===== src/rtl/arith_pkg.sv =====
// Shared types and constants for the GPIO-attached sequential multiply/divide unit.
// Optional feature macro: ARITH_DIV_EN (builds the restoring divider).
package arith_pkg;

  // GPIO chunk width in bits
  localparam int unsigned CHUNK = 32;

  // ctrl_reg command bit indices
  localparam int unsigned CTRL_LOAD  = 0;
  localparam int unsigned CTRL_START = 1;
  localparam int unsigned CTRL_CLEAR = 2;

  typedef enum logic [1:0] {
    ST_IDLE = 2'd0,
    ST_RUN  = 2'd1,
    ST_DONE = 2'd2,
    ST_ERR  = 2'd3
  } state_e;

  typedef enum logic {
    MODE_MUL = 1'b0,
    MODE_DIV = 1'b1
  } mode_e;

  // state_reg layout, MSB first: [31:16] iter, [15:6] zero, [5] unsup, [4] dz, [3] done, [2] busy, [1:0] state
  typedef struct packed {
    logic [15:0] iter;
    logic [9:0]  rsvd;
    logic        unsup;
    logic        dz;
    logic        done;
    logic        busy;
    state_e      state;
  } status_t;

endpackage


===== src/rtl/arith_seq_core.sv =====
// Iterative datapath: radix-2 shift-add multiply and (with ARITH_DIV_EN) restoring divide.
// One bit per cycle for WIDTH cycles; the product/quotient-remainder share one 2*WIDTH register.
module arith_seq_core
  import arith_pkg::*;
#(
  parameter int unsigned WIDTH = 128
) (
  input  logic               clk,
  input  logic               rst_n,
  input  logic               start_i,
  input  logic               clr_i,
`ifdef ARITH_DIV_EN
  input  mode_e              mode_i,
`endif
  input  logic [WIDTH-1:0]   a_i,
  input  logic [WIDTH-1:0]   b_i,
  output logic               done_c_o,
  output logic [2*WIDTH-1:0] result_c_o,
  output logic [15:0]        iter_o
);

  localparam int unsigned CNT_W = $clog2(WIDTH + 1);

  logic [2*WIDTH-1:0] pq_q, pq_d, step_c;
  logic [WIDTH-1:0]   b_q, b_d;
  logic [CNT_W-1:0]   cnt_q, cnt_d;
  logic               busy_q, busy_d;
  logic [WIDTH:0]     mul_sum_c;

  // Shift-add: add multiplicand into the upper half when the LSB is set, then shift right
  assign mul_sum_c = {1'b0, pq_q[2*WIDTH-1:WIDTH]}
                   + (pq_q[0] ? {1'b0, b_q} : {(WIDTH+1){1'b0}});

`ifdef ARITH_DIV_EN
  mode_e          mode_q, mode_d;
  logic [WIDTH:0] div_shift_c, div_trial_c;
  logic [WIDTH-1:0] div_rem_c;
  logic           div_qbit_c;

  // Restoring step: upper half is the partial remainder, lower half shifts dividend out / quotient in
  assign div_shift_c = pq_q[2*WIDTH-1:WIDTH-1];
  assign div_trial_c = div_shift_c - {1'b0, b_q};
  assign div_qbit_c  = ~div_trial_c[WIDTH];
  assign div_rem_c   = div_qbit_c ? div_trial_c[WIDTH-1:0] : div_shift_c[WIDTH-1:0];
  assign step_c      = (mode_q == MODE_DIV) ? {div_rem_c, pq_q[WIDTH-2:0], div_qbit_c}
                                            : {mul_sum_c, pq_q[WIDTH-1:1]};
`else
  assign step_c = {mul_sum_c, pq_q[WIDTH-1:1]};
`endif

  // The final step is being taken this cycle; result_c_o is its outcome
  assign done_c_o   = busy_q && (cnt_q == CNT_W'(WIDTH - 1));
  assign result_c_o = step_c;
  assign iter_o     = 16'(cnt_q);

  // Next-state: clear wins, then start loads operands, otherwise iterate while busy
  always_comb begin
    pq_d   = pq_q;
    b_d    = b_q;
    cnt_d  = cnt_q;
    busy_d = busy_q;
`ifdef ARITH_DIV_EN
    mode_d = mode_q;
`endif
    if (clr_i) begin
      pq_d   = '0;
      b_d    = '0;
      cnt_d  = '0;
      busy_d = 1'b0;
`ifdef ARITH_DIV_EN
      mode_d = MODE_MUL;
`endif
    end else if (start_i) begin
      pq_d   = {{WIDTH{1'b0}}, a_i};
      b_d    = b_i;
      cnt_d  = '0;
      busy_d = 1'b1;
`ifdef ARITH_DIV_EN
      mode_d = mode_i;
`endif
    end else if (busy_q) begin
      pq_d  = step_c;
      cnt_d = cnt_q + CNT_W'(1);
      if (done_c_o) busy_d = 1'b0;
    end
  end

  // Datapath registers
  always_ff @(posedge clk or negedge rst_n) begin
    if (!rst_n) begin
      pq_q   <= '0;
      b_q    <= '0;
      cnt_q  <= '0;
      busy_q <= 1'b0;
`ifdef ARITH_DIV_EN
      mode_q <= MODE_MUL;
`endif
    end else begin
      pq_q   <= pq_d;
      b_q    <= b_d;
      cnt_q  <= cnt_d;
      busy_q <= busy_d;
`ifdef ARITH_DIV_EN
      mode_q <= mode_d;
`endif
    end
  end

endmodule


===== src/rtl/gpio_arith_unit.sv =====
// GPIO front end for the sequential multiply/divide unit: command edge detection,
// chunked operand/result registers, control FSM and readback mux.
// Optional feature macro: ARITH_DIV_EN (divide mode; otherwise select[0]=1 reports unsupported).
module gpio_arith_unit
  import arith_pkg::*;
#(
  parameter int unsigned WIDTH = 128
) (
  input  logic        clk,
  input  logic        reset,
  input  logic [31:0] select,
  input  logic [31:0] in_loc,
  input  logic [31:0] in_val,
  input  logic [31:0] ctrl_reg,
  output logic [31:0] out_loc,
  output logic [31:0] out_val,
  output logic [31:0] state_reg
);

  localparam int unsigned N    = WIDTH / CHUNK;
  localparam int unsigned NRES = 2 * N;

  state_e             state_q, state_d;
  logic [2:0]         ctrl_q;
  logic               load_e_c, start_e_c, clear_e_c;
  logic [WIDTH-1:0]   a_q, a_d, b_q, b_d;
  logic [2*WIDTH-1:0] res_q, res_d;
  logic               dz_q, dz_d, unsup_q, unsup_d;
  logic               busy_q, done_q;
  logic [31:0]        out_loc_q, out_val_q, out_val_d;
  logic [15:0]        idx_c;
  logic               core_start_c, core_clr_c, core_done_c;
  logic [2*WIDTH-1:0] core_res_c;
  logic [15:0]        core_iter;
  status_t            status_c;
  logic               unused_bits;

  assign unused_bits = ^{select[31:1], in_loc[31:17], ctrl_reg[31:3]};

  // Rising-edge detection on the command bits against last cycle's sample
  assign load_e_c  = ctrl_reg[CTRL_LOAD]  & ~ctrl_q[CTRL_LOAD];
  assign start_e_c = ctrl_reg[CTRL_START] & ~ctrl_q[CTRL_START];
  assign clear_e_c = ctrl_reg[CTRL_CLEAR] & ~ctrl_q[CTRL_CLEAR];
  assign idx_c     = in_loc[15:0];

  arith_seq_core #(
    .WIDTH (WIDTH)
  ) u_core (
    .clk        (clk),
    .rst_n      (reset),
    .start_i    (core_start_c),
    .clr_i      (core_clr_c),
`ifdef ARITH_DIV_EN
    .mode_i     (mode_e'(select[0])),
`endif
    .a_i        (a_d),
    .b_i        (b_d),
    .done_c_o   (core_done_c),
    .result_c_o (core_res_c),
    .iter_o     (core_iter)
  );

  // Control FSM and operand/result next-state; clear beats load, load beats start
  always_comb begin
    a_d          = a_q;
    b_d          = b_q;
    res_d        = res_q;
    state_d      = state_q;
    dz_d         = dz_q;
    unsup_d      = unsup_q;
    core_start_c = 1'b0;
    core_clr_c   = 1'b0;
    if (clear_e_c) begin
      a_d        = '0;
      b_d        = '0;
      res_d      = '0;
      state_d    = ST_IDLE;
      dz_d       = 1'b0;
      unsup_d    = 1'b0;
      core_clr_c = 1'b1;
    end else begin
      if (load_e_c && (state_q != ST_RUN)) begin
        for (int k = 0; k < int'(N); k++) begin
          if (idx_c == 16'(k)) begin
            if (in_loc[16]) b_d[k*CHUNK +: CHUNK] = in_val;
            else            a_d[k*CHUNK +: CHUNK] = in_val;
          end
        end
      end
      if ((state_q == ST_RUN) && core_done_c) begin
        state_d = ST_DONE;
        res_d   = core_res_c;
      end
      if (start_e_c && (state_q != ST_RUN)) begin
        dz_d    = 1'b0;
        unsup_d = 1'b0;
`ifdef ARITH_DIV_EN
        if ((mode_e'(select[0]) == MODE_DIV) && (b_d == '0)) begin
          state_d    = ST_ERR;
          res_d      = {a_d, {WIDTH{1'b1}}};
          dz_d       = 1'b1;
          core_clr_c = 1'b1;
        end
`else
        if (mode_e'(select[0]) == MODE_DIV) begin
          state_d    = ST_ERR;
          res_d      = '0;
          unsup_d    = 1'b1;
          core_clr_c = 1'b1;
        end
`endif
        else begin
          state_d      = ST_RUN;
          core_start_c = 1'b1;
        end
      end
    end
  end

  // Readback mux over the result as it will stand next cycle; out-of-range index reads 0
  always_comb begin
    out_val_d = '0;
    for (int k = 0; k < int'(NRES); k++) begin
      if (idx_c == 16'(k)) out_val_d = res_d[k*CHUNK +: CHUNK];
    end
  end

  // State, operand, result, flag and output registers
  always_ff @(posedge clk or negedge reset) begin
    if (!reset) begin
      ctrl_q    <= '0;
      state_q   <= ST_IDLE;
      a_q       <= '0;
      b_q       <= '0;
      res_q     <= '0;
      dz_q      <= 1'b0;
      unsup_q   <= 1'b0;
      busy_q    <= 1'b0;
      done_q    <= 1'b0;
      out_loc_q <= '0;
      out_val_q <= '0;
    end else begin
      ctrl_q    <= ctrl_reg[2:0];
      state_q   <= state_d;
      a_q       <= a_d;
      b_q       <= b_d;
      res_q     <= res_d;
      dz_q      <= dz_d;
      unsup_q   <= unsup_d;
      busy_q    <= (state_d == ST_RUN);
      done_q    <= (state_d == ST_DONE);
      out_loc_q <= {16'h0000, idx_c};
      out_val_q <= out_val_d;
    end
  end

  // Status word assembled from registered fields
  always_comb begin
    status_c       = '0;
    status_c.iter  = core_iter;
    status_c.unsup = unsup_q;
    status_c.dz    = dz_q;
    status_c.done  = done_q;
    status_c.busy  = busy_q;
    status_c.state = state_q;
  end

  assign state_reg = status_c;
  assign out_loc   = out_loc_q;
  assign out_val   = out_val_q;

endmodule


===== config.mk =====
export PLATFORM = asap7
export DESIGN_NAME = gpio_arith_unit
export DESIGN_NICKNAME = d
export VERILOG_FILES = /design/src/rtl/arith_pkg.sv /design/src/rtl/arith_seq_core.sv /design/src/rtl/gpio_arith_unit.sv
export SDC_FILE = /design/constraint.sdc
export NUM_CORES = 2
export LEC_CHECK = 0
export ABC_AREA = 1
export BUFFER_PORTS_ARGS = -buffer_cell BUFx4_ASAP7_75t_R
export CAP_MARGIN = 30
export CORE_ASPECT_RATIO = 0.75
export CORE_MARGIN = 1.2
export CORE_UTILIZATION = 45
export CORNER = WC
export DETAILED_ROUTE_END_ITERATION = 10
export SLEW_MARGIN = 10
export SYNTH_ARGS = -nofsm -noshare
export SYNTH_HDL_FRONTEND = slang
export SYNTH_SLANG_ARGS = --single-unit

===== constraint.sdc =====
# times in ps, capacitances in fF
create_clock -name clk -period 936 [get_ports clk]
set_input_delay 46.8 -clock clk [delete_from_list [all_inputs] [get_ports clk]]
set_output_delay 46.8 -clock clk [all_outputs]
set_load 1 [all_outputs]

After elaboration in Yosys (flattened, before gate mapping)
Index checks and enable logic that the tools add are counted.
- flip-flop bits (word level): 962
- logic and storage cells: 102
- output and inout bits: 96
- input bits: 130
- multiplexer cells: 59
- add/subtract/negate cells: 2
- reductions and logical operators: 8
- equal/unequal tests: 12
- bitwise logic cells: 6
- operators by type and width (kind ; number):
    256-bit 2-to-1 mux ; 7
    128-bit 2-to-1 mux ; 7
    32-bit 2-to-1 mux ; 24
    128-bit by 129-bit adder with 129-bit output ; 1
    16-bit by 3-bit == test with 1-bit output, second input constant ; 4
    16-bit by 2-bit == test with 1-bit output, second input constant ; 2
    8-bit 2-to-1 mux ; 3
    16-bit by 1-bit == test with 1-bit output, second input constant ; 1
    16-bit logical NOT ; 1
    1-bit 2-to-1 mux ; 14
    8-bit by 1-bit adder with 8-bit output, second input constant ; 1
    8-bit by 7-bit == test with 1-bit output, second input constant ; 1
    2-bit 2-to-1 mux ; 4
    2-bit by 1-bit == test with 1-bit output, second input constant ; 2
    1-bit logical AND ; 4
    2-bit nonzero test ; 2
    1-bit bitwise AND ; 3
    1-bit inverter ; 3
    3-bit nonzero test ; 1
    2-bit == test, second input constant ; 1
    2-bit by 1-bit != test with 1-bit output, second input constant ; 1

Longest topological paths before layout
- word-level depth: 15
- gate-level depth with buffers: 20

Hierarchy
Synthesis repeated with hierarchy kept, for this count alone.
- cells, all modules: 8341
- area total of the unflattened synthesis: 1033.926 um2
- by module, submodules not included (module ; instances ; cells an instance ; area an instance (um2)):
    arith_seq_core ; 1 ; 5290 ; 598.072
    gpio_arith_unit ; 1 ; 3051 ; 435.855

Worst setup path before layout
No wires, ideal clock.
- path kind: register -> register
- start point: register u_core.pq_q[0]
- end point: register out_val_q[27] (netlist: out_val[27])
- period minus slack after synthesis: 711.1 ps
- stages on the path, launching flop included: 19
- arrival: 673.9 ps
- slack: 224.9 ps
- cell sequence: DFFASRHQNx1 BUFx12f BUFx12f BUFx4f NOR2x1 INVx1 FAx1 NAND2x1 OAI21x1 NAND3x1 INVx1 OAI21x1 NAND2x1 NAND2x1 AOI21x1 NOR3x1 OAI21x1 AOI21x1 AOI21x1
- cells in the longest elaborated chain, start to end: 10
- ends and longest elaborated chain (item ; line ; source):
    start: declaration ; arith_seq_core.sv:24 ; logic [2*WIDTH-1:0] pq_q, pq_d, step_c;
    start signal: assignment ; arith_seq_core.sv:99 ; pq_q <= pq_d;
    128-bit 2-to-1 mux (*) ; arith_seq_core.sv:32 ; + (pq_q[0] ? {1'b0, b_q} : {(WIDTH+1){1'b0}});
    128-bit by 129-bit adder with 129-bit output (*) ; arith_seq_core.sv:32 ;
    256-bit 2-to-1 mux (*) ; gpio_arith_unit.sv:90 ; if ((state_q == ST_RUN) && core_done_c) begin
    256-bit 2-to-1 mux ; gpio_arith_unit.sv:105 ; if (mode_e'(select[0]) == MODE_DIV) begin
    256-bit 2-to-1 mux (*) ; gpio_arith_unit.sv:94 ; if (start_e_c && (state_q != ST_RUN)) begin
    256-bit 2-to-1 mux (*) ; gpio_arith_unit.sv:73 ; if (clear_e_c) begin
    32-bit 2-to-1 mux (3 in a row) ; gpio_arith_unit.sv:124 ; if (idx_c == 16'(k)) out_val_d = res_d[k*CHUNK +: CHUNK];
    32-bit 2-to-1 mux (*) ; gpio_arith_unit.sv:124 ;
    named net out_val_d[27] ; gpio_arith_unit.sv:30 ; logic [31:0] out_loc_q, out_val_q, out_val_d;
    end signal: assignment ; gpio_arith_unit.sv:153 ; out_val_q <= out_val_d;
    end: declaration ; gpio_arith_unit.sv:30 ;
Mark *: on every way through the listed nets, which the timed path passes. The rest lies on a longest branch.
A chain may end at the register's enable or synchronous reset.

Final worst setup path
- start point: register u_core.pq_q[0]
- end point: register out_val_q[21] (netlist: out_val[21])
The elaborated chain is that of the path after synthesis.

==> results.sh <==
export IMPL_ios=226
export IMPL_yosysWarnings=1
export IMPL_hpwlAfterDp_mm=23.06
export IMPL_async_flop_share_pct=100.0
export IMPL_routed_wl_mm=30.00
export IMPL_yosysSeqAreaShare_pct=39.98
export IMPL_fin_skew_ps=19.85
export IMPL_first_iter_violations=1829
export IMPL_p_sw_w=0.0005884
export IMPL_max_slew_margin_pct=2.333
export IMPL_synthDistinctLibCells=49
export IMPL_status="completed"
export IMPL_final_layout_size_suffix_gt1_share_pct=15.17
export IMPL_critPathMaxFanout=16
export IMPL_num_antenna_cells=0
export IMPL_clkPwrFrac_pct=49.5
export IMPL_ir_drop_mv=1.701
export IMPL_leakage_nw=10970
export IMPL_power_density_nw_per_um2=1753
export IMPL_die_x_um=54.36
export IMPL_layout_nets=7891
export IMPL_crit_chain="BUFx6f -> BUFx6f -> BUFx5 -> OR3x1 -> NAND2x2 -> INVx2 -> NAND2x1 -> NOR2x1 -> NAND2x1 -> NOR2x1 -> AND2x2 -> NAND2x1 -> AOI21x1 -> OA21x2 -> OAI21x1 -> AOI21x1 -> AOI21x1"
export IMPL_synth_cells=6871
export IMPL_start_util_pct=45.48
export IMPL_rsz0062_at_grt="no"
export IMPL_hold_path_class="in -> reg"
export IMPL_cts_sinks=961
export IMPL_core_um2=2004
export IMPL_synthTopCellsByArea="DFFASRHQNx1 40%, AOI21x1 8.9%, AO21x1 7.4%"
export IMPL_gp_congestion=0.6815
export IMPL_cp_slowest_cell="DFFASRHQNx1"
export IMPL_avgViaCountPerCell=8.442
export IMPL_synth_top_flop_cell="DFFASRHQNx1"
export IMPL_cp_arrival_ps=1025
export IMPL_switching_share_pct=33.92
export IMPL_cts_tree="built"
export IMPL_htree_levels=2
export IMPL_cp_buffers_inverters=4
export IMPL_num_vias=69520
export IMPL_critPathTopFamily="simple AND/OR/NAND/NOR gates"
export IMPL_grt_pass1_vias=57310
export IMPL_max_stage_delay_ps=93
export IMPL_max_clock_freq_mhz=1078
export IMPL_power_frac_seq_pct=36.3
export IMPL_yosys_register_bits=961
export IMPL_end_kind="register"
export IMPL_dr_pass1_iters=5
export IMPL_drcViolationCount=0
export IMPL_clkTransAtPathRegs_ps=24
export IMPL_setup_viol=0
export IMPL_criticalPathCategory="reg -> reg"
export IMPL_final_hold_violation_count=0
export IMPL_die_area_um2=2249
export IMPL_cts_made_buffers=53
export IMPL_routedWlPerCell_um=3.643
export IMPL_finalSetupTns_ps=0
export IMPL_cts_max_path_buffers=3
export IMPL_p_int_w=0.001135
export IMPL_netlist_area_leader_share_pct=39.98
export IMPL_yosysTopAreaCell="DFFASRHQNx1"
export IMPL_grtUsageTotal_pct=15.53
export IMPL_avgSynthCellArea_um2=0.1326
export IMPL_io_buffers=115
export IMPL_regArea_um2=364.3
export IMPL_fin_area_um2=989.7
export IMPL_area_growth_pct=8.606
export IMPL_overflow=0
export IMPL_multi_input_area_um2=457.7
export IMPL_grt_pass1_wl_mm=41.16
export IMPL_die_height_um=41.37
export IMPL_ant_nets=0
export IMPL_required_ps=1033
export IMPL_postCtsSetupBuffers=0
export IMPL_combPwrFrac_pct=14.3
export IMPL_min_period_ps=927.9
export IMPL_yosysMostFrequentCell="INVx1"
export IMPL_fillCellCount=10490
export IMPL_worstMarginPinSlew_ps=312.5
export IMPL_synth_common_cells="986 x INVx1, 961 x DFFASRHQNx1, 772 x AO21x1"
export IMPL_grt_max_degree=82
export IMPL_clk_latency_ps=141
export IMPL_min_period_over_period_pct=99.14
export IMPL_max_cap_violations=0
export IMPL_place_area_um2=951.6
export IMPL_cp_start_kind="register"
export IMPL_netlist_area_um2=911.3
export IMPL_rows=143
export IMPL_slew_viol_final=0
export IMPL_cts_root_buf="BUFx16f"
[state kept, by name, indices dropped and copies added (netlist names), 2 cells and up]
register	count
u_core.b_q	128
ctrl_q	3
out_val	32
b_q	128
out_loc	16
a_q	128
u_core.pq_q	256
res_q	256
state_q	2
u_core.cnt_q	8
[cell families after synthesis]
kind of cell               count (synthesis)  synth area share [%]
adders and majority gates                  2               0.03680
other                                      2              0.009600
DFF                                      961                 39.98
and+or+nand+nor                         1733                 18.29
xor gates and xnor gates                 111                 1.962
AOI/OAI and AO/OA                       2484                 29.93
buffers and inverters                   1578                 9.795
[worst register-to-register path: stages (launching register included)]
cell and delay (ps):
DFFASRHQNx1 93, BUFx6f 44, BUFx6f 46, BUFx5 76, OR3x1 82, NAND2x2 46, INVx2 28, NAND2x1 54
NOR2x1 58, NAND2x1 55, NOR2x1 44, AND2x2 48, NAND2x1 33, AOI21x1 49, OA21x2 56, OAI21x1 27
AOI21x1 24, AOI21x1 24
[layout make-up]
class                           instances  share of cell area [%]
Clock buffer                           67                   2.510
Clock inverter                         32                  0.4420
Inverter                             1020                   4.598
Multi-Input combinational cell       4330                   46.25
Sequential cell                       961                   36.81
Tap cell                              431                   1.270
Tie cell                              996                   4.402
Timing Repair Buffer                  398                   3.723
[per-layer routing]
metal | track usage, % | wire length (um)
M7 | 0 | 0
M6 | 0.2125 | 46
M5 | 1.771 | 512
M4 | 9.507 | 5729
M3 | 27.18 | 12750
M2 | 38.55 | 10960
[cells in the final DEF, fill, tap and decap left out, drive strengths merged, types with 2 or more instances in the layout]
cell,Yosys,layout
OAI22,155,155
XNOR2,9,9
AO32,157,157
TIELO,1,35
XOR2,102,102
AO22,46,46
AOI221,2,2
AND4,8,8
NOR2,647,647
OR3,104,104
AND5,2,2
CKINVDC,0,5
AOI22,21,21
OA211,22,22
TIEHI,1,961
NOR3,43,43
NAND2,524,524
OAI21,484,484
AOI21,699,699
BUF,558,465
OR4,2,2
AND2,251,251
AOI211,14,14
AO221,5,5
OR2,13,13
INV,1020,1047
OA21,106,106
DFFASRHQN,961,961
NAND3,45,45
AO21,772,772
AND3,94,94
[per-stage QoR]
stage	total power, W	instances	utilization, %	worst slack [ps]	hold slack [ps]
2_1_floorplan	0.0008175	7865	-	224.9	18.55
3_3_place_gp	0.0008773	8017	47.50	55.20	64.37
3_5_place_dp	0.0008782	8017	47.50	53.11	63.14
4_1_cts	0.001731	8235	49.39	35.25	0.3446
5_1_grt	0.001777	8235	49.39	2.563	6.047
6_report	0.001735	8235	49.39	8.081	13.67
[power by group through the flow]
stage	logic [W]	registers [W]	clock network, W
2_1_floorplan	0.000187	0.000631	0
3_3_place_gp	0.000236	0.000642	0
3_5_place_dp	0.000236	0.000642	0
4_1_cts	0.000243	0.000629	0.000859
5_1_grt	0.000257	0.000631	0.000888
6_report	0.000247	0.000630	0.000858
[what timing repair did]
item,CTS,global route
setup endpoints to repair,0,1
hold buffers,119,0
hold endpoints to repair,169,0
[path summary, 6_finish.rpt]
path	from	to	slack [ps]	cells after the start
worst max-delay path	u_core.pq_q[0]	out_val[21]	8	17
worst min-delay path	in_val[9]	b_q[73]	14	4
worst min register to register	b_q[126]	b_q[126]	83	1
min in group asynchronous	reset	u_core.cnt_q[2]	35	5
worst max register to register	u_core.pq_q[0]	out_val[21]	8	17
max in group asynchronous	reset	b_q[104]	627	6
No activity file was read; power rests on OpenSTA's default activity.
